This design was run with a modified .lib file in place of the original IHP SG13G2 PDK's. Gate delays, capacitances and power were changed (see the excerpt below), so these are not the results of the original IHP SG13G2. The PDK's .lef, .gds and wire RC files are unchanged.

**src/rtl/pipelined_adder.sv**
```systemverilog
// Pipelined ripple-carry adder/subtractor: one SEG-bit slice per stage, carry registered
// between stages, whole pipe frozen by a single stall derived from the output handshake.
module pipelined_adder #(
  parameter int WIDTH = 16,
  parameter int SEG   = 4
) (
  input  logic             clk,
  input  logic             rst_n,
  input  logic             in_valid,
  output logic             in_ready,
  input  logic [WIDTH-1:0] a,
  input  logic [WIDTH-1:0] b,
  input  logic             cin,
  input  logic             sub,
  output logic             out_valid,
  input  logic             out_ready,
  output logic [WIDTH-1:0] sum,
  output logic             cout,
  output logic             ovf
);
  localparam int STAGES = WIDTH / SEG;

  logic             stall;
  logic [WIDTH-1:0] b_eff;
  logic             c_eff;

  // Subtract as A + ~B + 1; cin has no effect in that mode.
  assign b_eff    = sub ? ~b : b;
  assign c_eff    = sub ? 1'b1 : cin;
  assign stall    = out_valid & ~out_ready;
  assign in_ready = ~stall;

  genvar gi;
  generate
    for (gi = 0; gi < STAGES; gi++) begin : stg
      // REM: operand bits still unconsumed on entry; DONE: result bits known on exit.
      localparam int REM  = WIDTH - gi * SEG;
      localparam int DONE = (gi + 1) * SEG;

      logic [REM-1:0]  a_in;
      logic [REM-1:0]  b_in;
      logic            c_in;
      logic            v_in;
      logic [DONE-1:0] sum_next;
      logic [SEG-1:0]  seg_sum;
      logic            seg_cout;
      logic            valid_reg;
      logic            carry_reg;
      logic [DONE-1:0] sum_reg;

      if (gi == 0) begin : g_src
        assign a_in     = a;
        assign b_in     = b_eff;
        assign c_in     = c_eff;
        assign v_in     = in_valid;
        assign sum_next = seg_sum;
      end else begin : g_src
        assign a_in     = stg[gi-1].g_fwd.a_rem_reg;
        assign b_in     = stg[gi-1].g_fwd.b_rem_reg;
        assign c_in     = stg[gi-1].carry_reg;
        assign v_in     = stg[gi-1].valid_reg;
        assign sum_next = {seg_sum, stg[gi-1].sum_reg};
      end

      assign {seg_cout, seg_sum} = {1'b0, a_in[SEG-1:0]} + {1'b0, b_in[SEG-1:0]}
                                 + {{SEG{1'b0}}, c_in};

      // Bubbles advance like beats; only a stall freezes the slot.
      always_ff @(posedge clk or negedge rst_n) begin
        if (!rst_n) begin
          valid_reg <= 1'b0;
          carry_reg <= 1'b0;
          sum_reg   <= '0;
        end else if (!stall) begin
          valid_reg <= v_in;
          carry_reg <= seg_cout;
          sum_reg   <= sum_next;
        end
      end

      if (gi < STAGES - 1) begin : g_fwd
        logic [REM-SEG-1:0] a_rem_reg;
        logic [REM-SEG-1:0] b_rem_reg;

        always_ff @(posedge clk or negedge rst_n) begin
          if (!rst_n) begin
            a_rem_reg <= '0;
            b_rem_reg <= '0;
          end else if (!stall) begin
            a_rem_reg <= a_in[REM-1:SEG];
            b_rem_reg <= b_in[REM-1:SEG];
          end
        end
      end else begin : g_last
        logic msb_cin;
        logic ovf_reg;

        // Carry into the MSB falls out of the MSB sum bit and its two operand bits.
        assign msb_cin = seg_sum[SEG-1] ^ a_in[SEG-1] ^ b_in[SEG-1];

        always_ff @(posedge clk or negedge rst_n) begin
          if (!rst_n) begin
            ovf_reg <= 1'b0;
          end else if (!stall) begin
            ovf_reg <= seg_cout ^ msb_cin;
          end
        end
      end
    end
  endgenerate

  assign out_valid = stg[STAGES-1].valid_reg;
  assign sum       = stg[STAGES-1].sum_reg;
  assign cout      = stg[STAGES-1].carry_reg;
  assign ovf       = stg[STAGES-1].g_last.ovf_reg;

endmodule

```
**config.mk**
```make
export PLATFORM = ihp-sg13g2
export DESIGN_NAME = pipelined_adder
export DESIGN_NICKNAME = d
export VERILOG_FILES = /design/src/rtl/pipelined_adder.sv
export SDC_FILE = /design/constraint.sdc
export NUM_CORES = 1
export LEC_CHECK = 0
export BUFFER_PORTS_ARGS = -buffer_cell sg13g2_buf_2
export CAP_MARGIN = 25
export CORE_MARGIN = 20
export CORE_UTILIZATION = 51
export CTS_CLUSTER_DIAMETER = 100
export CTS_CLUSTER_SIZE = 6
export DETAILED_ROUTE_END_ITERATION = 10
export LIB_FILES = /design/modified/sg13g2_stdcell_typ_1p20V_25C.lib
export PLACE_DENSITY = 0.81
export SLEW_MARGIN = 5
export SYNTH_ARGS = -nofsm -noshare
export SYNTH_HDL_FRONTEND = slang
export SYNTH_SLANG_ARGS = --single-unit
```
**constraint.sdc**
```tcl
create_clock -name clk -period 1.3 [get_ports clk]
set_input_delay 0.065 -clock clk [delete_from_list [all_inputs] [get_ports clk]]
set_output_delay 0.065 -clock clk [all_outputs]
set_load 0.05 [all_outputs]
```
**ihp-sg13g2_excerpts/config.mk**
```make
# From ihp-sg13g2/config.mk (excerpt)
# The design's config.mk overrides what is set with ?=.
export DONT_USE_CELLS += \
sg13g2_lgcp_1 \
sg13g2_sighold \
sg13g2_slgcp_1 \
sg13g2_dfrbp_2
export IO_PLACER_V ?= Metal2
export IO_PLACER_H ?= Metal3
export MIN_ROUTING_LAYER    ?= Metal2
export MAX_ROUTING_LAYER    ?= Metal5
```
**ihp-sg13g2_excerpts/tech.lef**
```lef
# From ihp-sg13g2/lef/sg13g2_tech.lef (excerpt)
LAYER Metal2
  TYPE ROUTING ;
  DIRECTION VERTICAL ;
  PITCH 0.48 ;
  WIDTH 0.20 ;
END Metal2
LAYER Metal3
  TYPE ROUTING ;
  DIRECTION HORIZONTAL ;
  PITCH 0.42 ;
  WIDTH 0.20 ;
END Metal3
LAYER Metal4
  TYPE ROUTING ;
  DIRECTION VERTICAL ;
  PITCH 0.48 ;
  WIDTH 0.20 ;
END Metal4
LAYER Metal5
  TYPE ROUTING ;
  DIRECTION HORIZONTAL ;
  PITCH 0.42 ;
  WIDTH 0.20 ;
END Metal5
# From ihp-sg13g2/lef/sg13g2_stdcell.lef (excerpt)
SITE CoreSite
  CLASS CORE ;
  SIZE 0.48 BY 3.78 ;
END CoreSite
```
**ihp-sg13g2_excerpts/setRC.tcl**
```tcl
# From ihp-sg13g2/setRC.tcl (excerpt)
# kohm/um and pF/um, for estimates until the routed wires are extracted.
set_layer_rc -layer Metal2 -resistance 2.53519E-03 -capacitance 1.69121E-04
set_layer_rc -layer Metal3 -resistance 1.54329E-03 -capacitance 1.82832E-04
set_layer_rc -layer Metal4 -resistance 6.31424E-04 -capacitance 1.66454E-04
set_layer_rc -layer Metal5 -resistance 6.84051E-04 -capacitance 8.57431E-05
set_wire_rc -signal -resistance 2.07259E-03 -capacitance 1.73072E-04
set_wire_rc -clock -resistance 2.48603E-03 -capacitance 1.44812E-04
```
**ihp-sg13g2_excerpts/modified/cells.lib**
```liberty
/* modified .lib: these are not the original PDK's values */
/* An excerpt, not the whole library; the values are the modified ones that the flow read. It holds,
   for a selection of cell families, the type with the most instances after synthesis of the first
   run. It also covers part of the worst setup path after layout of the first run. Some of that
   path's arcs have their delay table, with only the index points near the path's slews and loads.
   Of an arc's conditions, only those that set its delay on the path are kept. The other tables are
   samples, cut to their first index points. Other cells, attributes and tables are omitted. */
/* /design/modified/sg13g2_stdcell_typ_1p20V_25C.lib (modified) */
library (sg13g2_stdcell_typ_1p20V_25C) {
  delay_model : table_lookup;
  capacitive_load_unit (1,pf);
  leakage_power_unit : "1pW";
  time_unit : "1ns";
  voltage_unit : "1V";
  input_threshold_pct_fall : 50;
  input_threshold_pct_rise : 50;
  nom_voltage : 1.2;
  output_threshold_pct_fall : 50;
  output_threshold_pct_rise : 50;
  slew_lower_threshold_pct_fall : 20;
  slew_lower_threshold_pct_rise : 20;
  slew_upper_threshold_pct_fall : 80;
  slew_upper_threshold_pct_rise : 80;
  power_lut_template (POWER_7x7ds1) {
    variable_1 : input_transition_time;
    variable_2 : total_output_net_capacitance;
  }
  lu_table_template (TIMING_DELAY_7x7ds1) {
    variable_1 : input_net_transition;
    variable_2 : total_output_net_capacitance;
  }
  power_lut_template (passive_POWER_7x1ds1) {
    variable_1 : input_transition_time;
  }
  cell (sg13g2_a21oi_1) {
    area : 9.072;
    cell_leakage_power : 175.15;
    pin (Y) {
      direction : "output";
      function : "!((A1*A2)+B1)";
      timing () {
        related_pin : "A1";
        timing_sense : negative_unate;
        timing_type : combinational;
        cell_rise (TIMING_DELAY_7x7ds1) {
          index_1 ("0.0186, 0.0966");
          index_2 ("0.001, 0.0234, 0.039");
          values ( \
            "0.050663, 0.192999, 0.290235", \
            "0.0784596, 0.228055, 0.325749" \
          );
        }
      }
    }
    pin (A1) {
      direction : "input";
      capacitance : 0.0029235;
    }
    pin (A2) {
      direction : "input";
      capacitance : 0.00295801;
    }
    pin (B1) {
      direction : "input";
      capacitance : 0.00279194;
    }
  }
  cell (sg13g2_and2_1) {
    area : 9.072;
    cell_leakage_power : 202.287;
    pin (X) {
      direction : "output";
      function : "(A*B)";
      timing () {
        related_pin : "A";
        timing_sense : positive_unate;
        timing_type : combinational;
        cell_rise (TIMING_DELAY_7x7ds1) {
          index_1 ("0.0186, 0.0966, 0.174");
          index_2 ("0.001, 0.0234, 0.039");
          values ( \
            "0.108065, 0.220184, 0.29142", \
            "0.160534, 0.274239, 0.345351", \
            "0.194966, 0.310018, 0.381498" \
          );
        }
      }
    }
    pin (A) {
      direction : "input";
      capacitance : 0.00221203;
    }
    pin (B) {
      direction : "input";
      capacitance : 0.00220642;
    }
  }
  cell (sg13g2_buf_1) {
    area : 7.2576;
    cell_leakage_power : 174.301;
    pin (X) {
      direction : "output";
      function : "A";
    }
    pin (A) {
      direction : "input";
      capacitance : 0.00235393;
    }
  }
  cell (sg13g2_buf_8) {
    area : 23.5872;
    pin (X) {
      direction : "output";
      function : "A";
      timing () {
        related_pin : "A";
        timing_sense : positive_unate;
        timing_type : combinational;
        cell_rise (TIMING_DELAY_7x7ds1) {
          index_1 ("0.0186, 0.0966");
          index_2 ("0.001, 0.1872");
          values ( \
            "0.0636923, 0.146731", \
            "0.106793, 0.191172" \
          );
        }
      }
    }
    pin (A) {
      direction : "input";
      capacitance : 0.00890841;
    }
  }
  cell (sg13g2_dfrbpq_1) {
    area : 48.9888;
    cell_leakage_power : 1000.61;
    pin (Q) {
      direction : "output";
      function : "IQ";
    }
    pin (CLK) {
      direction : "input";
      capacitance : 0.00274198;
      internal_power () {
        rise_power (passive_POWER_7x1ds1) {
          index_1 ("0.0186, 0.0966");
          values ( \
            "0.0106049, 0.0102341" \
          );
        }
      }
    }
    pin (D) {
      direction : "input";
      capacitance : 0.00140542;
    }
    pin (RESET_B) {
      direction : "input";
      capacitance : 0.00503579;
    }
    ff (IQ,IQN) {
      clear : "RESET_B'";
      clocked_on : "CLK";
      next_state : "D";
    }
  }
  cell (sg13g2_dfrbpq_2) {
    area : 50.8032;
    pin (Q) {
      direction : "output";
      function : "IQ";
      timing () {
        related_pin : "CLK";
        timing_sense : non_unate;
        timing_type : rising_edge;
        cell_rise (TIMING_DELAY_7x7ds1) {
          index_1 ("0.0186, 0.0966");
          index_2 ("0.001, 0.0468");
          values ( \
            "0.232796, 0.332551", \
            "0.284989, 0.384731" \
          );
        }
      }
    }
    pin (CLK) {
      direction : "input";
      capacitance : 0.00275127;
    }
    pin (D) {
      direction : "input";
      capacitance : 0.00140905;
    }
    pin (RESET_B) {
      direction : "input";
      capacitance : 0.00507941;
    }
    ff (IQ,IQN) {
      clear : "RESET_B'";
      clocked_on : "CLK";
      next_state : "D";
    }
  }
  cell (sg13g2_inv_1) {
    area : 5.4432;
    cell_leakage_power : 77.4939;
    pin (Y) {
      direction : "output";
      function : "!(A)";
      timing () {
        related_pin : "A";
        timing_sense : negative_unate;
        timing_type : combinational;
        cell_rise (TIMING_DELAY_7x7ds1) {
          index_1 ("0.0186, 0.0966, 0.174");
          index_2 ("0.001, 0.0234, 0.039");
          values ( \
            "0.0285849, 0.118007, 0.17811", \
            "0.0553684, 0.177057, 0.239555", \
            "0.0687484, 0.223832, 0.293619" \
          );
        }
      }
    }
    pin (A) {
      direction : "input";
      capacitance : 0.00212191;
    }
  }
  cell (sg13g2_mux2_1) {
    area : 18.144;
    cell_leakage_power : 327.631;
    pin (X) {
      direction : "output";
      function : "(!S*A0)+(S*A1)";
      timing () {
        related_pin : "S";
        timing_sense : negative_unate;
        timing_type : combinational;
        when : "(A0 * !A1)";
        cell_fall (TIMING_DELAY_7x7ds1) {
          index_1 ("0.0186, 0.0966, 0.174");
          index_2 ("0.001, 0.0234");
          values ( \
            "0.184347, 0.27223", \
            "0.228749, 0.316536", \
            "0.257044, 0.344673" \
          );
        }
      }
      internal_power () {
        related_pin : "S";
        rise_power (POWER_7x7ds1) {
          index_1 ("0.0186, 0.0966");
          index_2 ("0.001, 0.0234, 0.039");
          values ( \
            "0.00962138, 0.0100248, 0.010054", \
            "0.00952456, 0.00990753, 0.00996944" \
          );
        }
      }
    }
    pin (A0) {
      direction : "input";
      capacitance : 0.00278055;
    }
    pin (A1) {
      direction : "input";
      capacitance : 0.00288461;
    }
    pin (S) {
      direction : "input";
      capacitance : 0.00505031;
    }
  }
  cell (sg13g2_nand2_1) {
    area : 7.2576;
    cell_leakage_power : 127.556;
    pin (Y) {
      direction : "output";
      function : "!(A*B)";
      timing () {
        related_pin : "A";
        timing_sense : negative_unate;
        timing_type : combinational;
        cell_rise (TIMING_DELAY_7x7ds1) {
          index_1 ("0.0186, 0.0966");
          index_2 ("0.001, 0.0234");
          values ( \
            "0.045436, 0.173721", \
            "0.0874112, 0.259026" \
          );
        }
      }
    }
    pin (A) {
      direction : "input";
      capacitance : 0.00253962;
    }
    pin (B) {
      direction : "input";
      capacitance : 0.00262075;
    }
  }
  cell (sg13g2_nor2_1) {
    area : 7.2576;
    cell_leakage_power : 137.653;
    pin (Y) {
      direction : "output";
      function : "!(A+B)";
    }
    pin (A) {
      direction : "input";
      capacitance : 0.00255417;
    }
    pin (B) {
      direction : "input";
      capacitance : 0.00245201;
    }
  }
  cell (sg13g2_nor2b_2) {
    area : 12.7008;
    pin (Y) {
      direction : "output";
      function : "!(A+!B_N)";
      timing () {
        related_pin : "B_N";
        timing_sense : positive_unate;
        timing_type : combinational;
        cell_rise (TIMING_DELAY_7x7ds1) {
          index_1 ("0.0186, 0.0966, 0.174");
          index_2 ("0.001, 0.0468, 0.078");
          values ( \
            "0.14376, 0.391587, 0.555917", \
            "0.213349, 0.461392, 0.626244", \
            "0.259549, 0.509044, 0.673832" \
          );
        }
      }
    }
    pin (A) {
      direction : "input";
      capacitance : 0.00476419;
    }
    pin (B_N) {
      direction : "input";
      capacitance : 0.00225159;
    }
  }
  cell (sg13g2_o21ai_1) {
    area : 9.072;
    cell_leakage_power : 243.149;
    pin (Y) {
      direction : "output";
      function : "!((A1+A2)*B1)";
      timing () {
        related_pin : "A1";
        timing_sense : negative_unate;
        timing_type : combinational;
        cell_rise (TIMING_DELAY_7x7ds1) {
          index_1 ("0.0186, 0.0966, 0.174");
          index_2 ("0.001, 0.0234, 0.039");
          values ( \
            "0.0715204, 0.239281, 0.354153", \
            "0.102023, 0.273954, 0.389129", \
            "0.121856, 0.303629, 0.419225" \
          );
        }
      }
    }
    pin (A1) {
      direction : "input";
      capacitance : 0.00269724;
    }
    pin (A2) {
      direction : "input";
      capacitance : 0.00267248;
    }
    pin (B1) {
      direction : "input";
      capacitance : 0.0025677;
    }
  }
  cell (sg13g2_or2_1) {
    area : 9.072;
    cell_leakage_power : 120.64;
    pin (X) {
      direction : "output";
      function : "(A+B)";
      timing () {
        related_pin : "A";
        timing_sense : positive_unate;
        timing_type : combinational;
        cell_rise (TIMING_DELAY_7x7ds1) {
          index_1 ("0.0186, 0.0966");
          index_2 ("0.001, 0.0234");
          values ( \
            "0.064258, 0.139469", \
            "0.106625, 0.182432" \
          );
        }
      }
    }
    pin (A) {
      direction : "input";
      capacitance : 0.00254281;
    }
    pin (B) {
      direction : "input";
      capacitance : 0.00236603;
    }
  }
  cell (sg13g2_xnor2_1) {
    area : 14.5152;
    cell_leakage_power : 344.738;
    pin (Y) {
      direction : "output";
      function : "!(A^B)";
      timing () {
        related_pin : "A";
        timing_sense : non_unate;
        timing_type : combinational;
        cell_rise (TIMING_DELAY_7x7ds1) {
          index_1 ("0.0186, 0.0966");
          index_2 ("0.001, 0.0234, 0.039");
          values ( \
            "0.0881217, 0.301992, 0.447682", \
            "0.132739, 0.354104, 0.500384" \
          );
        }
      }
      internal_power () {
        related_pin : "B";
        rise_power (POWER_7x7ds1) {
          index_1 ("0.0186, 0.0966");
          index_2 ("0.001, 0.0234, 0.039");
          values ( \
            "0.0132843, 0.0132291, 0.0129277", \
            "0.0127212, 0.0129845, 0.0129205" \
          );
        }
      }
    }
    pin (A) {
      direction : "input";
      capacitance : 0.00427256;
    }
    pin (B) {
      direction : "input";
      capacitance : 0.00386712;
    }
  }
}
```
(results with the modified .lib)
### The excerpt's cells in the synthesized netlist of the first run

Instances and area
* dfrbpq_1: count 97, total area 4751.9 um^2
* mux2_1: count 64, total area 1161.2 um^2
* o21ai_1: count 35, total area 317.5 um^2
* xnor2_1: count 33, total area 479.0 um^2
* nand2_1: count 31, total area 225.0 um^2
* nor2_1: count 19, total area 137.9 um^2
* buf_1: count 15, total area 108.9 um^2
* a21oi_1: count 14, total area 127.0 um^2
* and2_1: count 4, total area 36.3 um^2
* inv_1: count 3, total area 16.3 um^2
* or2_1: count 2, total area 18.1 um^2
* buf_8: count 1, total area 23.6 um^2
* types not in the excerpt (11): count 33, total area 411.8 um^2
* total: count 351, total area 7814.5 um^2

### Worst setup path after layout of the first run, arc by arc

Loads are pin plus wire capacitance. Wire resistance can move a delay away from a plain table lookup.

* kind: reg2reg
* clock arrival at the launching flip-flop: 0.4028 ns

Arcs
* dfrbpq_2: timing arc CLK -> Q, transitions rise -> rise, input wire delay 0.0000 ns, slew at the input 0.0432 ns, fanout 2, load 0.0100 pF, arc delay 0.2689 ns
* nor2b_2: timing arc B_N -> Y, transitions rise -> rise, input wire delay 0.0001 ns, slew at the input 0.0484 ns, fanout 2, load 0.0085 pF, arc delay 0.2107 ns
* buf_2: timing arc A -> X, transitions rise -> rise, input wire delay 0.0001 ns, slew at the input 0.1003 ns, fanout 3, load 0.0297 pF, arc delay 0.1586 ns
* buf_8: timing arc A -> X, transitions rise -> rise, input wire delay 0.0003 ns, slew at the input 0.0811 ns, fanout 1, load 0.0203 pF, arc delay 0.1069 ns
* buf_16: timing arc A -> X, transitions rise -> rise, input wire delay 0.0003 ns, slew at the input 0.0298 ns, fanout 2, load 0.0280 pF, arc delay 0.0760 ns
* buf_16: timing arc A -> X, transitions rise -> rise, input wire delay 0.0003 ns, slew at the input 0.0242 ns, fanout 8, load 0.0706 pF, arc delay 0.0819 ns
* buf_1: timing arc A -> X, transitions rise -> rise, input wire delay 0.0015 ns, slew at the input 0.0349 ns, fanout 1, load 0.0057 pF, arc delay 0.0802 ns
* mux2_1: timing arc S -> X, transitions rise -> fall, input wire delay 0.0000 ns, slew at the input 0.0374 ns, fanout 1, load 0.0062 pF, arc delay 0.2154 ns

* data arrival time: 1.6041 ns
* required time: 1.5324 ns
* setup slack: -0.0718 ns

(results with the modified .lib)
==> results of run 1 <==
## cell families (layout without fill, tap and decap cells)
group / Yosys count / after routing
xor+xnor: 45 / 45
flops: 97 / 97
simple gates: 69 / 69
buf+inv: 19 / 205
compound gates: 57 / 57
mux: 64 / 64
## final cells by class
cell class,count,area (um2)
repair buffers,170,2340
fillers,574,4180
multi-input cells,235,3080
inverters,3,21.8
clock buffers,32,528
flip-flops and latches,97,4770
## power by group
group | switching, uW | internal (uW) | total (uW)
Combinational | 1720 | 2860 | 4580
Sequential | 553 | 5590 | 6140
Clock | 752 | 1540 | 2290
## worst max-delay path: stages (launching register included)
cell and delay, ns:
sg13g2_dfrbpq_2 0.27, sg13g2_nor2b_2 0.21, sg13g2_buf_2 0.16, sg13g2_buf_8 0.11, sg13g2_buf_16 0.08, sg13g2_buf_16 0.08
sg13g2_buf_1 0.08, sg13g2_mux2_1 0.22
## metrics by stage
step | setup WS [ns] | instance area [um2] | utilization [%]
finish | -0.0718 | 10700 | 72.0
global route | -0.161 | 10700 | 72.0
CTS | -0.0500 | 10100 | 67.9
detailed placement | -0.192 | 8980 | 60.2
global placement | -0.0750 | 8980 | 60.2
floorplan | -0.0876 | 8040 | -
## worst paths after layout
kind	startpoint	end
setup reg to reg	out_valid	stg[2].g_fwd.a_rem_reg[2]
setup / recovery	out_valid	stg[2].g_fwd.a_rem_reg[2]
hold / removal	cin	stg[0].sum_reg[1]
hold reg to reg	stg[2].sum_reg[11]	stg[2].sum_reg[11]
min in group asynchronous	rst_n	stg[0].g_fwd.a_rem_reg[10]
max in group asynchronous	rst_n	stg[0].g_fwd.b_rem_reg[1]
## per-layer routing
layer | vias up | part of all wire, % | track usage (%)
Metal4 | 0 | 3.1 | 0.274
Metal3 | 68 | 39 | 9.61
Metal5 | - | 0 | 0
Metal1 | 1653 | - | -
Metal2 | 1381 | 58 | 17.6
## cell usage in the layout (no fill, tap or decap), types with 3 or more instances in the layout
| master | instances |
|---|---|
| sg13g2_a21oi_1 | 10 |
| sg13g2_a21oi_2 | 4 |
| sg13g2_a221oi_1 | 4 |
| sg13g2_and2_1 | 4 |
| sg13g2_buf_1 | 47 |
| sg13g2_buf_16 | 15 |
| sg13g2_buf_2 | 84 |
| sg13g2_buf_4 | 4 |
| sg13g2_buf_8 | 25 |
| sg13g2_dfrbpq_1 | 89 |
| sg13g2_dfrbpq_2 | 8 |
| sg13g2_dlygate4sd3_1 | 27 |
| sg13g2_mux2_1 | 64 |
| sg13g2_nand2_1 | 10 |
| sg13g2_nand2_2 | 21 |
| sg13g2_nand2b_1 | 3 |
| sg13g2_nor2_1 | 10 |
| sg13g2_nor2_2 | 9 |
| sg13g2_nor3_2 | 5 |
| sg13g2_o21ai_1 | 35 |
| sg13g2_xnor2_1 | 33 |
| sg13g2_xor2_1 | 12 |
## what timing repair did
item                       in CTS  in global routing
pin swaps                       2                 16
setup endpoints to repair      66                 72
hold endpoints to repair       26                  0
hold buffers                   27                  0
resized for setup              24                 55
setup buffers                   3                 14
==> results_tabular.tex, run 1 <==
\begin{tabular}{lr}
\hline
Metric & Value \\
\hline
\multicolumn{2}{l}{\textbf{Timing}} \\
\quad Worst slew pin tran & 0.262 ns \\
\quad Worst setup skew after layout & 0.00618 ns \\
\quad Count of final max-slew check failures & 0 \\
\quad Final hold violation count & 0 \\
\quad Total Negative Setup Slacks & -1.23 ns \\
\quad Worst Hold Margin & 0.0542 ns \\
\quad Number of max-fanout violations in the final report & 1 \\
\quad Crit path time final & 1.37 ns \\
\quad Setup ws final & -0.0718 ns \\
\quad Fin crit share & 106\% \\
\quad RSZ-0062 raised after global routing & yes \\
\quad Relative slew margins & 89.6\% \\
\quad Setup violators final & 34 \\
\quad Highest Clock Rate & 729 MHz \\
\multicolumn{2}{l}{\textbf{Clock tree}} \\
\quad CTS tree & built \\
\quad Clock tree sinks & 97 \\
\quad Clock root buffer & sg13g2\_buf\_4 \\
\quad CTS H-Tree Depth & 4 \\
\quad Clock buffer depth & 2 \\
\quad Clock insertion delay at the later pin of the skew report & 0.40 ns \\
\quad CTS clock-pin slew for the worst setup and hold paths & 0.04 ns \\
\quad Inserted Clock Buffers & 17 \\
\multicolumn{2}{l}{\textbf{Floorplan}} \\
\quad Number of placed I/O pins & 58 \\
\quad Placement row count & 32 \\
\quad Well-Tap Cells & 0 \\
\quad Die Y-Extent & 164 um \\
\quad Initial cell density of the core & 52.4\% \\
\quad Die Outline Area & 26800 um2 \\
\quad Width of the die & 164 um \\
\quad Area of the core & 14900 um2 \\
\multicolumn{2}{l}{\textbf{Synth}} \\
\quad Post-synthesis register bit count & 97 \\
\quad Synthesized-area fraction occupied by ao, oa, aoi and oai cells & 7.03\% \\
\quad Post-synth net total & 389 \\
\quad Dominant register cell in the synthesized netlist & sg13g2\_dfrbpq\_1 \\
\quad Commonest cells in the netlist & sg13g2\_dfrbpq\_1 (97), sg13g2\_mux2\_1 (64), sg13g2\_o21ai\_1 (35), sg13g2\_xnor2\_1 (33), sg13g2\_nand2\_1 (31) \\
\quad Largest family of logic cells by synthesized area & multiplexers \\
\quad Dominant cell by count in the synthesized netlist & sg13g2\_dfrbpq\_1 \\
\quad Mapped cell area & 7810 um2 \\
\quad Basic-gate share of the synthesized area counting and, or, nand and nor cells & 7.04\% \\
\quad Proportion of synthesized chip area in sequential cells & 60.8\% \\
\quad Cell types occupying the most area after synthesis & sg13g2\_dfrbpq\_1 (61\%), sg13g2\_mux2\_1 (15\%), sg13g2\_xnor2\_1 (6.1\%), sg13g2\_o21ai\_1 (4.1\%), sg13g2\_nand2\_1 (2.9\%) \\
\quad Portion of netlist area occupied by mux cells & 14.9\% \\
\quad Count of mapped cells out of synthesis & 351 \\
\quad Parity-gate share of the synthesized area counting xor and xnor cells & 8.36\% \\
\quad Number of warnings issued by yosys & 1 \\
\quad Synthesized area divided by synthesized cell count & 22.3 um2 \\
\quad Share of the synthesized area in the top cell type & 60.8\% \\
\quad Post-synth cell types & 23 \\
\quad Most area-hungry cell type in the Yosys netlist & sg13g2\_dfrbpq\_1 \\
\multicolumn{2}{l}{\textbf{Placement}} \\
\quad Routability-driven placement congestion ratio & 0.493 \\
\quad DP Cell Count & 462 \\
\quad PortBufs & 57 \\
\quad Hpwl dp & 9.18 mm \\
\multicolumn{2}{l}{\textbf{Flow run}} \\
\quad \# Max-Cap Violations & 0 \\
\multicolumn{2}{l}{\textbf{Global route}} \\
\quad Remaining Overflow, GRT & 0 \\
\quad Overall track demand over capacity in global routing & 6.62\% \\
\quad First-pass GRT wire length & 20.0 mm \\
\quad Antenna violations before repair & 0 \\
\quad Largest net degree at the start of global routing & 17 \\
\quad Via count of the first global-routing pass & 3158 \\
\multicolumn{2}{l}{\textbf{Critical path}} \\
\quad Worst Setup Path Type & flop to flop \\
\quad Data required, critical path & 1.53 ns \\
\quad Reg2Reg Setup Slack & -0.07 ns \\
\quad Number of cell instances on the worst register-to-register path & 7 \\
\quad Critical path peak fanout & 8 \\
\quad Kind of start point of the critical path & flop \\
\quad Kind of end point of the critical path & flop \\
\quad Arrival time at the worst endpoint & 1.60 ns \\
\multicolumn{2}{l}{\textbf{Power and ir drop}} \\
\quad Leakage dissipation & 0.513 uW \\
\quad PnR Total Power & 13000 uW \\
\quad Worst vdd rail ir drop & 12000 uV \\
\quad Total power divided by cell area & 1210 nW/um2 \\
\multicolumn{2}{l}{\textbf{Route}} \\
\quad Metal2 wire length & 7.86 mm \\
\quad Vias & 3102 \\
\quad Routed wire length & 13.5 mm \\
\quad Antenna violation net count after detailed routing & 0 \\
\quad Drt initial violations & 139 \\
\quad Drt wl/cell & 25.1 um \\
\quad DRC violation count after routing & 0 \\
\quad Routed wl Metal4 & 421 um \\
\quad Detail Route Metal3 WL & 5.22 mm \\
\quad First-pass DRT Iterations & 4 \\
\quad Vias per cell & 5.78 \\
\multicolumn{2}{l}{\textbf{Status}} \\
\quad Violated checks & max-fanout violations, negative setup slack \\
\quad Outcome & complete, but fails checks \\
\multicolumn{2}{l}{\textbf{Finish}} \\
\quad Final cell count without fillers & 537 \\
\quad Fraction of layout cells with a size suffix above 1 & 33.0\% \\
\quad Final antenna diode count & 0 \\
\quad Total number of nets in the final design & 562 \\
\quad Growth of design area from synthesis to finish & 37.4\% \\
\multicolumn{2}{l}{\textbf{Worst hold path}} \\
\quad Hold Crit Class & input port to flop \\
\quad Instance count along the most critical hold path & 4 \\
\hline
\end{tabular}
Note: power is estimated with default switching activity, not from simulation.
==> run 2: changes to the inputs <==
--- a/config.mk
+++ b/config.mk
@@ -9,11 +9,12 @@
 export CAP_MARGIN = 25
 export CORE_MARGIN = 20
 export CORE_UTILIZATION = 51
+export CTS_BUF_LIST = sg13g2_buf_8 sg13g2_buf_16
 export CTS_CLUSTER_DIAMETER = 100
 export CTS_CLUSTER_SIZE = 6
 export DETAILED_ROUTE_END_ITERATION = 10
 export LIB_FILES = /design/modified/sg13g2_stdcell_typ_1p20V_25C.lib
-export PLACE_DENSITY = 0.81
+export PLACE_DENSITY = 0.77
 export SLEW_MARGIN = 5
 export SYNTH_ARGS = -nofsm -noshare
 export SYNTH_HDL_FRONTEND = slang
(results with the modified .lib)
==> run 2 against run 1 <==
- the run still ends with max-fanout violations, negative setup slack unresolved
- cell area shrank 2.1%
- sequential share of layout area grew 0.92 points
- via count shrank 4.4%
- worst hold slack lost 0.048 ns
- first-iteration DRC count grew 7.9%
- non-clock buffer count shrank 10
- sequential power is essentially flat
- flip-flop and latch count is the same
- worst setup slack gained 0.0088 ns
- power grew 4.6%
- clock-buffer cell count shrank 15
- wire length shrank 5.4%
- critical path type unchanged
==> results_tabular.tex, run 2 (synthesis results as in run 1) <==
\begin{tabular}{lr}
\hline
Metric & Value \\
\hline
\multicolumn{2}{l}{\textbf{Route}} \\
\quad Drt wl/cell & 24.2 um (-3.6\%) \\
\quad First-pass DRT Iterations & 4 (unchanged) \\
\quad Routed wl Metal4 & 62 um (-85\%) \\
\quad Vias per cell & 5.63 (-2.6\%) \\
\quad Metal2 wire length & 7.55 mm (-4.0\%) \\
\quad Antenna violation net count after detailed routing & 0 (unchanged) \\
\quad Routed wire length & 12.8 mm (-5.4\%) \\
\quad Detail Route Metal3 WL & 5.17 mm (-1.0\%) \\
\quad DRC violation count after routing & 0 (unchanged) \\
\quad Drt initial violations & 150 (+7.9\%) \\
\quad Vias & 2965 (-4.4\%) \\
\multicolumn{2}{l}{\textbf{Clock tree}} \\
\quad Inserted Clock Buffers & 17 (unchanged) \\
\quad CTS H-Tree Depth & 4 (unchanged) \\
\quad Clock buffer depth & 2 (unchanged) \\
\quad CTS tree & built \\
\quad Clock tree sinks & 97 (unchanged) \\
\quad CTS clock-pin slew for the worst setup and hold paths & 0.03 ns (about the same) \\
\quad Clock root buffer & sg13g2\_buf\_8 \\
\quad Clock insertion delay at the later pin of the skew report & 0.35 ns (-0.05 ns) \\
\multicolumn{2}{l}{\textbf{Finish}} \\
\quad Growth of design area from synthesis to finish & 34.5\% \\
\quad Most common library cell in the layout ignoring fill and taps & sg13g2\_dfrbpq\_1 \\
\quad Final cell utilization of the core & 70.5\% (-1.5 points) \\
\quad Filler Cell Count & 603 (+5.1\%) \\
\quad Fraction of layout cells with a size suffix above 1 & 29.2\% (-3.7 points) \\
\quad Final antenna diode count & 0 (unchanged) \\
\quad Final cell count without fillers & 527 (-1.9\%) \\
\quad Total number of nets in the final design & 552 (-1.8\%) \\
\quad Commonest cells after routing, fill and taps aside & sg13g2\_dfrbpq\_1 (91), sg13g2\_buf\_2 (71), sg13g2\_mux2\_1 (64) \\
\multicolumn{2}{l}{\textbf{Placement}} \\
\quad PortBufs & 57 (unchanged) \\
\quad Routability-driven placement congestion ratio & 0.504 (+2.1\%) \\
\quad DP Cell Count & 457 (-1.1\%) \\
\quad Hpwl dp & 8.97 mm (-2.3\%) \\
\quad Post-Place Worst Slack & -0.156 ns (+0.0367 ns) \\
\multicolumn{2}{l}{\textbf{Critical path}} \\
\quad Timing startpoint of the critical path & stg[2].g\_fwd.b\_rem\_reg[0] \\
\quad Kind of end point of the critical path & flop \\
\quad Number of cell instances on the worst register-to-register path & 6 (-1) \\
\quad Data required, critical path & 1.41 ns (-0.12 ns) \\
\quad Worst Setup Path Type & flop to flop \\
\quad Critical path peak fanout & 3 (-5) \\
\quad Crit path to & cout \\
\quad Launch instance of the worst register-to-register path & stg[2].g\_fwd.b\_rem\_reg[0] \\
\quad Kind of start point of the critical path & flop \\
\quad Arrival time at the worst endpoint & 1.47 ns (-0.13 ns) \\
\quad Reg2Reg Capture Point & cout \\
\quad Reg2Reg Setup Slack & -0.06 ns (about the same) \\
\multicolumn{2}{l}{\textbf{Status}} \\
\quad Violated checks & max-fanout violations, negative setup slack \\
\quad Outcome & complete, but fails checks \\
\multicolumn{2}{l}{\textbf{Floorplan}} \\
\quad Width of the die & 164 um (unchanged) \\
\quad Placement row count & 32 (unchanged) \\
\quad Die Outline Area & 26800 um2 (unchanged) \\
\quad Die Y-Extent & 164 um (unchanged) \\
\quad Area of the core & 14900 um2 (unchanged) \\
\quad Initial cell density of the core & 52.4\% (unchanged) \\
\quad Number of placed I/O pins & 58 (unchanged) \\
\quad Well-Tap Cells & 0 (unchanged) \\
\multicolumn{2}{l}{\textbf{Timing}} \\
\quad Final hold violation count & 0 (unchanged) \\
\quad Count of final max-slew check failures & 0 (unchanged) \\
\quad Highest Clock Rate & 734 MHz (+0.64\%) \\
\quad RSZ-0062 raised after global routing & yes \\
\quad Worst slew pin tran & 0.255 ns (-0.00676 ns) \\
\quad Worst setup skew after layout & 0.00719 ns (+0.00101 ns) \\
\quad Crit path time final & 1.36 ns (-0.00877 ns) \\
\quad Setup ws final & -0.0630 ns (+0.00877 ns) \\
\quad Setup violators final & 3 (-91\%) \\
\quad Number of max-fanout violations in the final report & 1 (unchanged) \\
\quad Relative slew margins & 89.8\% (+0.27 points) \\
\quad Fin crit share & 105\% (-0.67 points) \\
\multicolumn{2}{l}{\textbf{Worst hold path}} \\
\quad Hold Crit Class & input port to flop \\
\multicolumn{2}{l}{\textbf{Power and ir drop}} \\
\quad NetSw & 3070 uW (+1.4\%) \\
\quad Part of the total power dissipated in combinational logic & 30.1\% (-5.1 points) \\
\quad Worst vdd rail ir drop & 15000 uV (+24\%) \\
\quad Fraction of power consumed by sequential logic & 45.1\% (-2.1 points) \\
\quad Switching Fraction & 22.6\% (-0.71 points) \\
\quad Clock network power share & 24.8\% (+7.2 points) \\
\quad Leakage dissipation & 0.514 uW (+0.23\%) \\
\quad Total power divided by cell area & 1290 nW/um2 (+6.8\%) \\
\quad Internal cell power & 10500 uW (+5.5\%) \\
\quad PnR Total Power & 13600 uW (+4.6\%) \\
\multicolumn{2}{l}{\textbf{Global route}} \\
\quad Via count of the first global-routing pass & 3100 (-1.8\%) \\
\quad Overall track demand over capacity in global routing & 6.29\% (-0.33 points) \\
\quad Largest net degree at the start of global routing & 17 (unchanged) \\
\quad Remaining Overflow, GRT & 0 (unchanged) \\
\quad Antenna violations before repair & 0 (unchanged) \\
\quad First-pass GRT wire length & 19.2 mm (-4.1\%) \\
\multicolumn{2}{l}{\textbf{Flow run}} \\
\quad \# Max-Cap Violations & 0 (unchanged) \\
\hline
\end{tabular}
[run 2: changes by cell type in the layout (fill, tap and decap cells not counted), moves of 2 or more]
cell	delta
sg13g2_dlygate4sd3_1	-3
sg13g2_buf_4	+4
sg13g2_dfrbpq_1	+2
sg13g2_dfrbpq_2	-2
sg13g2_buf_2	-13
sg13g2_inv_1	+15
sg13g2_nor2_2	-3
sg13g2_buf_8	-13
sg13g2_buf_1	-3
sg13g2_nor2_1	+3
sg13g2_buf_16	+3
[run 2: per-stage QoR]
stage               setup TNS [ns]  hold slack [ns]  cell area (um2)
floorplan                    -4.23            0.200             8040
global placement            -0.585            0.319             8890
detailed placement           -1.18            0.320             8890
CTS                              0          0.00552            10200
global route                -0.893           0.0163            10500
finish                      -0.103          0.00647            10500
[run 2: critical path, cell delays in order (launching register included)]
cell,delay [ns]
sg13g2_dfrbpq_2,0.29
sg13g2_nor2_2,0.10
sg13g2_o21ai_1,0.12
sg13g2_o21ai_1,0.14
sg13g2_a21oi_2,0.13
sg13g2_a221oi_1,0.07
sg13g2_nor3_1,0.26
[run 2: final cells by class]
class | instances | area [um2] | share of cell area, %
inverter | 3 | 29.0 | 0.276
clock buffer | 17 | 749 | 7.13
timing repair buffer | 160 | 1820 | 17.3
multi-input combinational | 235 | 3070 | 29.2
sequential | 97 | 4760 | 45.3
clock inverter | 15 | 81.6 | 0.777
[run 2: worst min path at each step]
| stage | start | end | slack, ns | cells after the start |
|---|---|---|---|---|
| 4_1_cts | b[4] | stg[0].g_fwd.b_rem_reg[0] | 0.006 | 3 |
| 5_1_grt | a[2] | stg[0].carry_reg | 0.02 | 3 |
| 3_5_place_dp | a[5] | stg[0].g_fwd.a_rem_reg[1] | 0.32 | 2 |
| 3_3_place_gp | a[7] | stg[0].g_fwd.a_rem_reg[3] | 0.32 | 2 |
| 2_1_floorplan | rst_n | cout | 0.20 | 0 |
| 6_report | a[2] | stg[0].carry_reg | 0.006 | 3 |
[run 2: power groups by stage]
stage / clock [uW] / combinational [uW] / sequential (uW)
after global placement: 0 / 3490 / 6100
after global routing: 3540 / 4370 / 6250
final: 3380 / 4090 / 6140
after detailed placement: 0 / 3570 / 6130
after floorplan: 0 / 2240 / 6470
after CTS: 3410 / 3760 / 6120
[run 2: layer usage]
layer	vias to the layer above	share of wire [%]	track usage [%]
Metal1	1626	-	-
Metal2	1317	59	16.5
Metal3	22	40	9.49
Metal4	0	0.49	0
Metal5	-	0	0
[run 2: what timing repair did]
action / in CTS / in global routing
pin swaps: 0 / 13
hold endpoints to repair: 24 / 0
endpoints found under the setup margin: 34 / 52
hold buffers: 24 / 0
gates resized for setup: 17 / 31
setup buffers: 1 / 14
==> run 3: changes to the inputs <==
--- a/config.mk
+++ b/config.mk
@@ -19,3 +19,4 @@
 export SYNTH_ARGS = -nofsm -noshare
 export SYNTH_HDL_FRONTEND = slang
 export SYNTH_SLANG_ARGS = --single-unit
+export TNS_END_PERCENT = 1
(results with the modified .lib)
==> run 3 against run 2 <==
- the run ends with max-fanout violations unresolved
- worst setup slack gained 0.079 ns
- critical path depth stayed put
- cell count down 2.1%
- sequential power about the same
- first-iteration DRC count fell by 13%
- global-route usage is 0.079 points higher
- via count fell by 1.9%
- critical path type unchanged
- power decreased by 2.2%
- clock-buffer cell count did not move
==> results_tabular.tex, run 3 (synthesis results as in run 1) <==
\begin{tabular}{lr}
\hline
Metric & Value \\
\hline
\multicolumn{2}{l}{\textbf{Global route}} \\
\quad First-pass GRT wire length & 19.5 mm (+1.6\%) \\
\quad Via count of the first global-routing pass & 3099 (-0.032\%) \\
\quad Largest net degree at the start of global routing & 17 (unchanged) \\
\quad Remaining Overflow, GRT & 0 (unchanged) \\
\quad Overall track demand over capacity in global routing & 6.37\% (+0.079 points) \\
\quad Antenna violations before repair & 0 (unchanged) \\
\multicolumn{2}{l}{\textbf{Placement}} \\
\quad Post-Place Worst Slack & -0.164 ns (-0.00865 ns) \\
\quad Hpwl dp & 9.06 mm (+1.1\%) \\
\quad PortBufs & 57 (unchanged) \\
\quad Routability-driven placement congestion ratio & 0.497 (-1.3\%) \\
\multicolumn{2}{l}{\textbf{Status}} \\
\quad Outcome & complete, but fails checks \\
\quad Violated checks & max-fanout violations \\
\multicolumn{2}{l}{\textbf{Clock tree}} \\
\quad Clock insertion delay at the later pin of the skew report & 0.35 ns (about the same) \\
\quad CTS clock-pin slew for the worst setup and hold paths & 0.03 ns (about the same) \\
\quad CTS tree & built \\
\quad Clock buffer depth & 2 (unchanged) \\
\quad Inserted Clock Buffers & 17 (unchanged) \\
\quad Clock tree sinks & 97 (unchanged) \\
\quad Clock root buffer & sg13g2\_buf\_8 \\
\quad CTS H-Tree Depth & 4 (unchanged) \\
\multicolumn{2}{l}{\textbf{Floorplan}} \\
\quad Well-Tap Cells & 0 (unchanged) \\
\quad Die Y-Extent & 164 um (unchanged) \\
\quad Number of placed I/O pins & 58 (unchanged) \\
\quad Width of the die & 164 um (unchanged) \\
\quad Placement row count & 32 (unchanged) \\
\quad Area of the core & 14900 um2 (unchanged) \\
\quad Initial cell density of the core & 52.4\% (unchanged) \\
\quad Die Outline Area & 26800 um2 (unchanged) \\
\multicolumn{2}{l}{\textbf{Timing}} \\
\quad Setup ws final & 0.0160 ns (+0.0790 ns) \\
\quad Highest Clock Rate & 779 MHz (+6.2\%) \\
\quad Worst Hold Margin & 0.0124 ns (+0.00597 ns) \\
\quad Relative slew margins & 90.1\% (+0.29 points) \\
\quad Total Negative Setup Slacks & 0 ns (+0.103 ns) \\
\quad Number of max-fanout violations in the final report & 1 (unchanged) \\
\quad Setup violators final & 0 (-3) \\
\quad RSZ-0062 raised after global routing & yes \\
\quad Worst slew pin tran & 0.248 ns (-0.00717 ns) \\
\quad Count of final max-slew check failures & 0 (unchanged) \\
\quad Fin crit share & 98.8\% (-6.1 points) \\
\quad Crit path time final & 1.28 ns (-0.0790 ns) \\
\quad Worst setup skew after layout & 0.00408 ns (-0.00311 ns) \\
\quad Final hold violation count & 0 (unchanged) \\
\multicolumn{2}{l}{\textbf{Route}} \\
\quad Vias per cell & 5.64 (+0.17\%) \\
\quad Routed wire length & 12.2 mm (-4.6\%) \\
\quad Antenna violation net count after detailed routing & 0 (unchanged) \\
\quad Drt initial violations & 131 (-13\%) \\
\quad DRC violation count after routing & 0 (unchanged) \\
\quad Vias & 2908 (-1.9\%) \\
\quad First-pass DRT Iterations & 4 (unchanged) \\
\quad Drt wl/cell & 23.6 um (-2.5\%) \\
\multicolumn{2}{l}{\textbf{Finish}} \\
\quad Growth of design area from synthesis to finish & 31.9\% \\
\quad Commonest cells after routing, fill and taps aside & sg13g2\_dfrbpq\_1 (90), sg13g2\_buf\_2 (66), sg13g2\_mux2\_1 (64) \\
\quad Fraction of layout cells with a size suffix above 1 & 24.4\% (-4.8 points) \\
\quad Final antenna diode count & 0 (unchanged) \\
\quad Most common library cell in the layout ignoring fill and taps & sg13g2\_dfrbpq\_1 \\
\quad Total number of nets in the final design & 541 (-2.0\%) \\
\quad Filler Cell Count & 653 (+8.3\%) \\
\multicolumn{2}{l}{\textbf{Critical path}} \\
\quad Arrival time at the worst endpoint & 1.46 ns (about the same) \\
\quad Kind of end point of the critical path & flop \\
\quad Worst Setup Path Type & flop to flop \\
\quad Critical path peak fanout & 8 (+5) \\
\quad Kind of start point of the critical path & flop \\
\quad Reg2Reg Setup Slack & 0.02 ns (+0.08 ns) \\
\quad Launch instance of the worst register-to-register path & out\_valid \\
\quad Reg2Reg Capture Point & sum[2] \\
\quad Number of cell instances on the worst register-to-register path & 6 (unchanged) \\
\quad Data required, critical path & 1.48 ns (+0.07 ns) \\
\multicolumn{2}{l}{\textbf{Power and ir drop}} \\
\quad Worst vdd rail ir drop & 16100 uV (+7.8\%) \\
\quad Total power divided by cell area & 1290 nW/um2 (-0.20\%) \\
\quad Leakage dissipation & 0.515 uW (+0.23\%) \\
\multicolumn{2}{l}{\textbf{Worst hold path}} \\
\quad Endpoint of the worst hold path & stg[0].g\_fwd.a\_rem\_reg[7] \\
\quad Hold Crit Class & input port to flop \\
\quad Critical hold path startpoint & a[11] \\
\quad Instance count along the most critical hold path & 2 (-1) \\
\multicolumn{2}{l}{\textbf{Flow run}} \\
\quad \# Max-Cap Violations & 0 (unchanged) \\
\hline
\end{tabular}
==> run 3: layer usage <==
layer	track usage (%)	vias up	wire, um
Metal1	-	1603	-
Metal2	16.9	1277	7110
Metal3	9.45	28	4950
Metal4	0	0	137
Metal5	0	-	0
==> run 3: worst max-delay path by stage <==
| stage | from | end | slack, ns | depth (start not counted) |
|---|---|---|---|---|
| 3_3_place_gp | b[1] | stg[0].sum_reg[3] | -0.08 | 7 |
| 5_1_grt | stg[0].carry_reg | stg[1].sum_reg[6] | -0.08 | 6 |
| 3_5_place_dp | b[1] | stg[0].sum_reg[3] | -0.16 | 7 |
| 6_report | out_valid | sum[2] | 0.02 | 6 |
| 2_1_floorplan | out_valid | ovf | -0.09 | 6 |
| 4_1_cts | stg[0].carry_reg | stg[1].sum_reg[7] | -0.03 | 6 |
==> run 3: critical path: stages, from the launching register on <==
cell and delay (ns):
sg13g2_dfrbpq_2 0.26, sg13g2_nor2b_2 0.21, sg13g2_buf_2 0.14, sg13g2_buf_8 0.10, sg13g2_buf_8 0.10, sg13g2_buf_8 0.10
sg13g2_mux2_1 0.21
==> run 3: what timing repair did <==
action | in CTS | in global routing
resized for setup | 13 | 27
pin swaps | 1 | 8
setup buffers | 1 | 0
hold endpoints to repair | 25 | 0
hold buffers | 26 | 0
setup endpoints to repair | 29 | 69
==> run 3: cell type report <==
type	instances	area (um2)	area share, %
clock buffer	17	749	7.27
clock inverter	15	81.6	0.792
inverter	3	21.8	0.211
multi-input combinational	235	2990	29.0
sequential	97	4760	46.2
timing repair buffer	149	1700	16.5
==> run 3: power by group <==
part           internal, uW  switching (uW)
logic                  2280            1530
registers              5600             523
clock network          2500             889
total                 10400            2940
==> run 3: through the flow <==
step | cell area, um2 | utilization (%) | instances | total power [uW]
2_1_floorplan | 7860 | - | 351 | 8540
3_3_place_gp | 8860 | 59.4 | 457 | 9540
3_5_place_dp | 8860 | 59.4 | 457 | 9690
4_1_cts | 10200 | 68.2 | 516 | 13300
5_1_grt | 10300 | 69.1 | 516 | 13900
6_report | 10300 | 69.1 | 516 | 13300
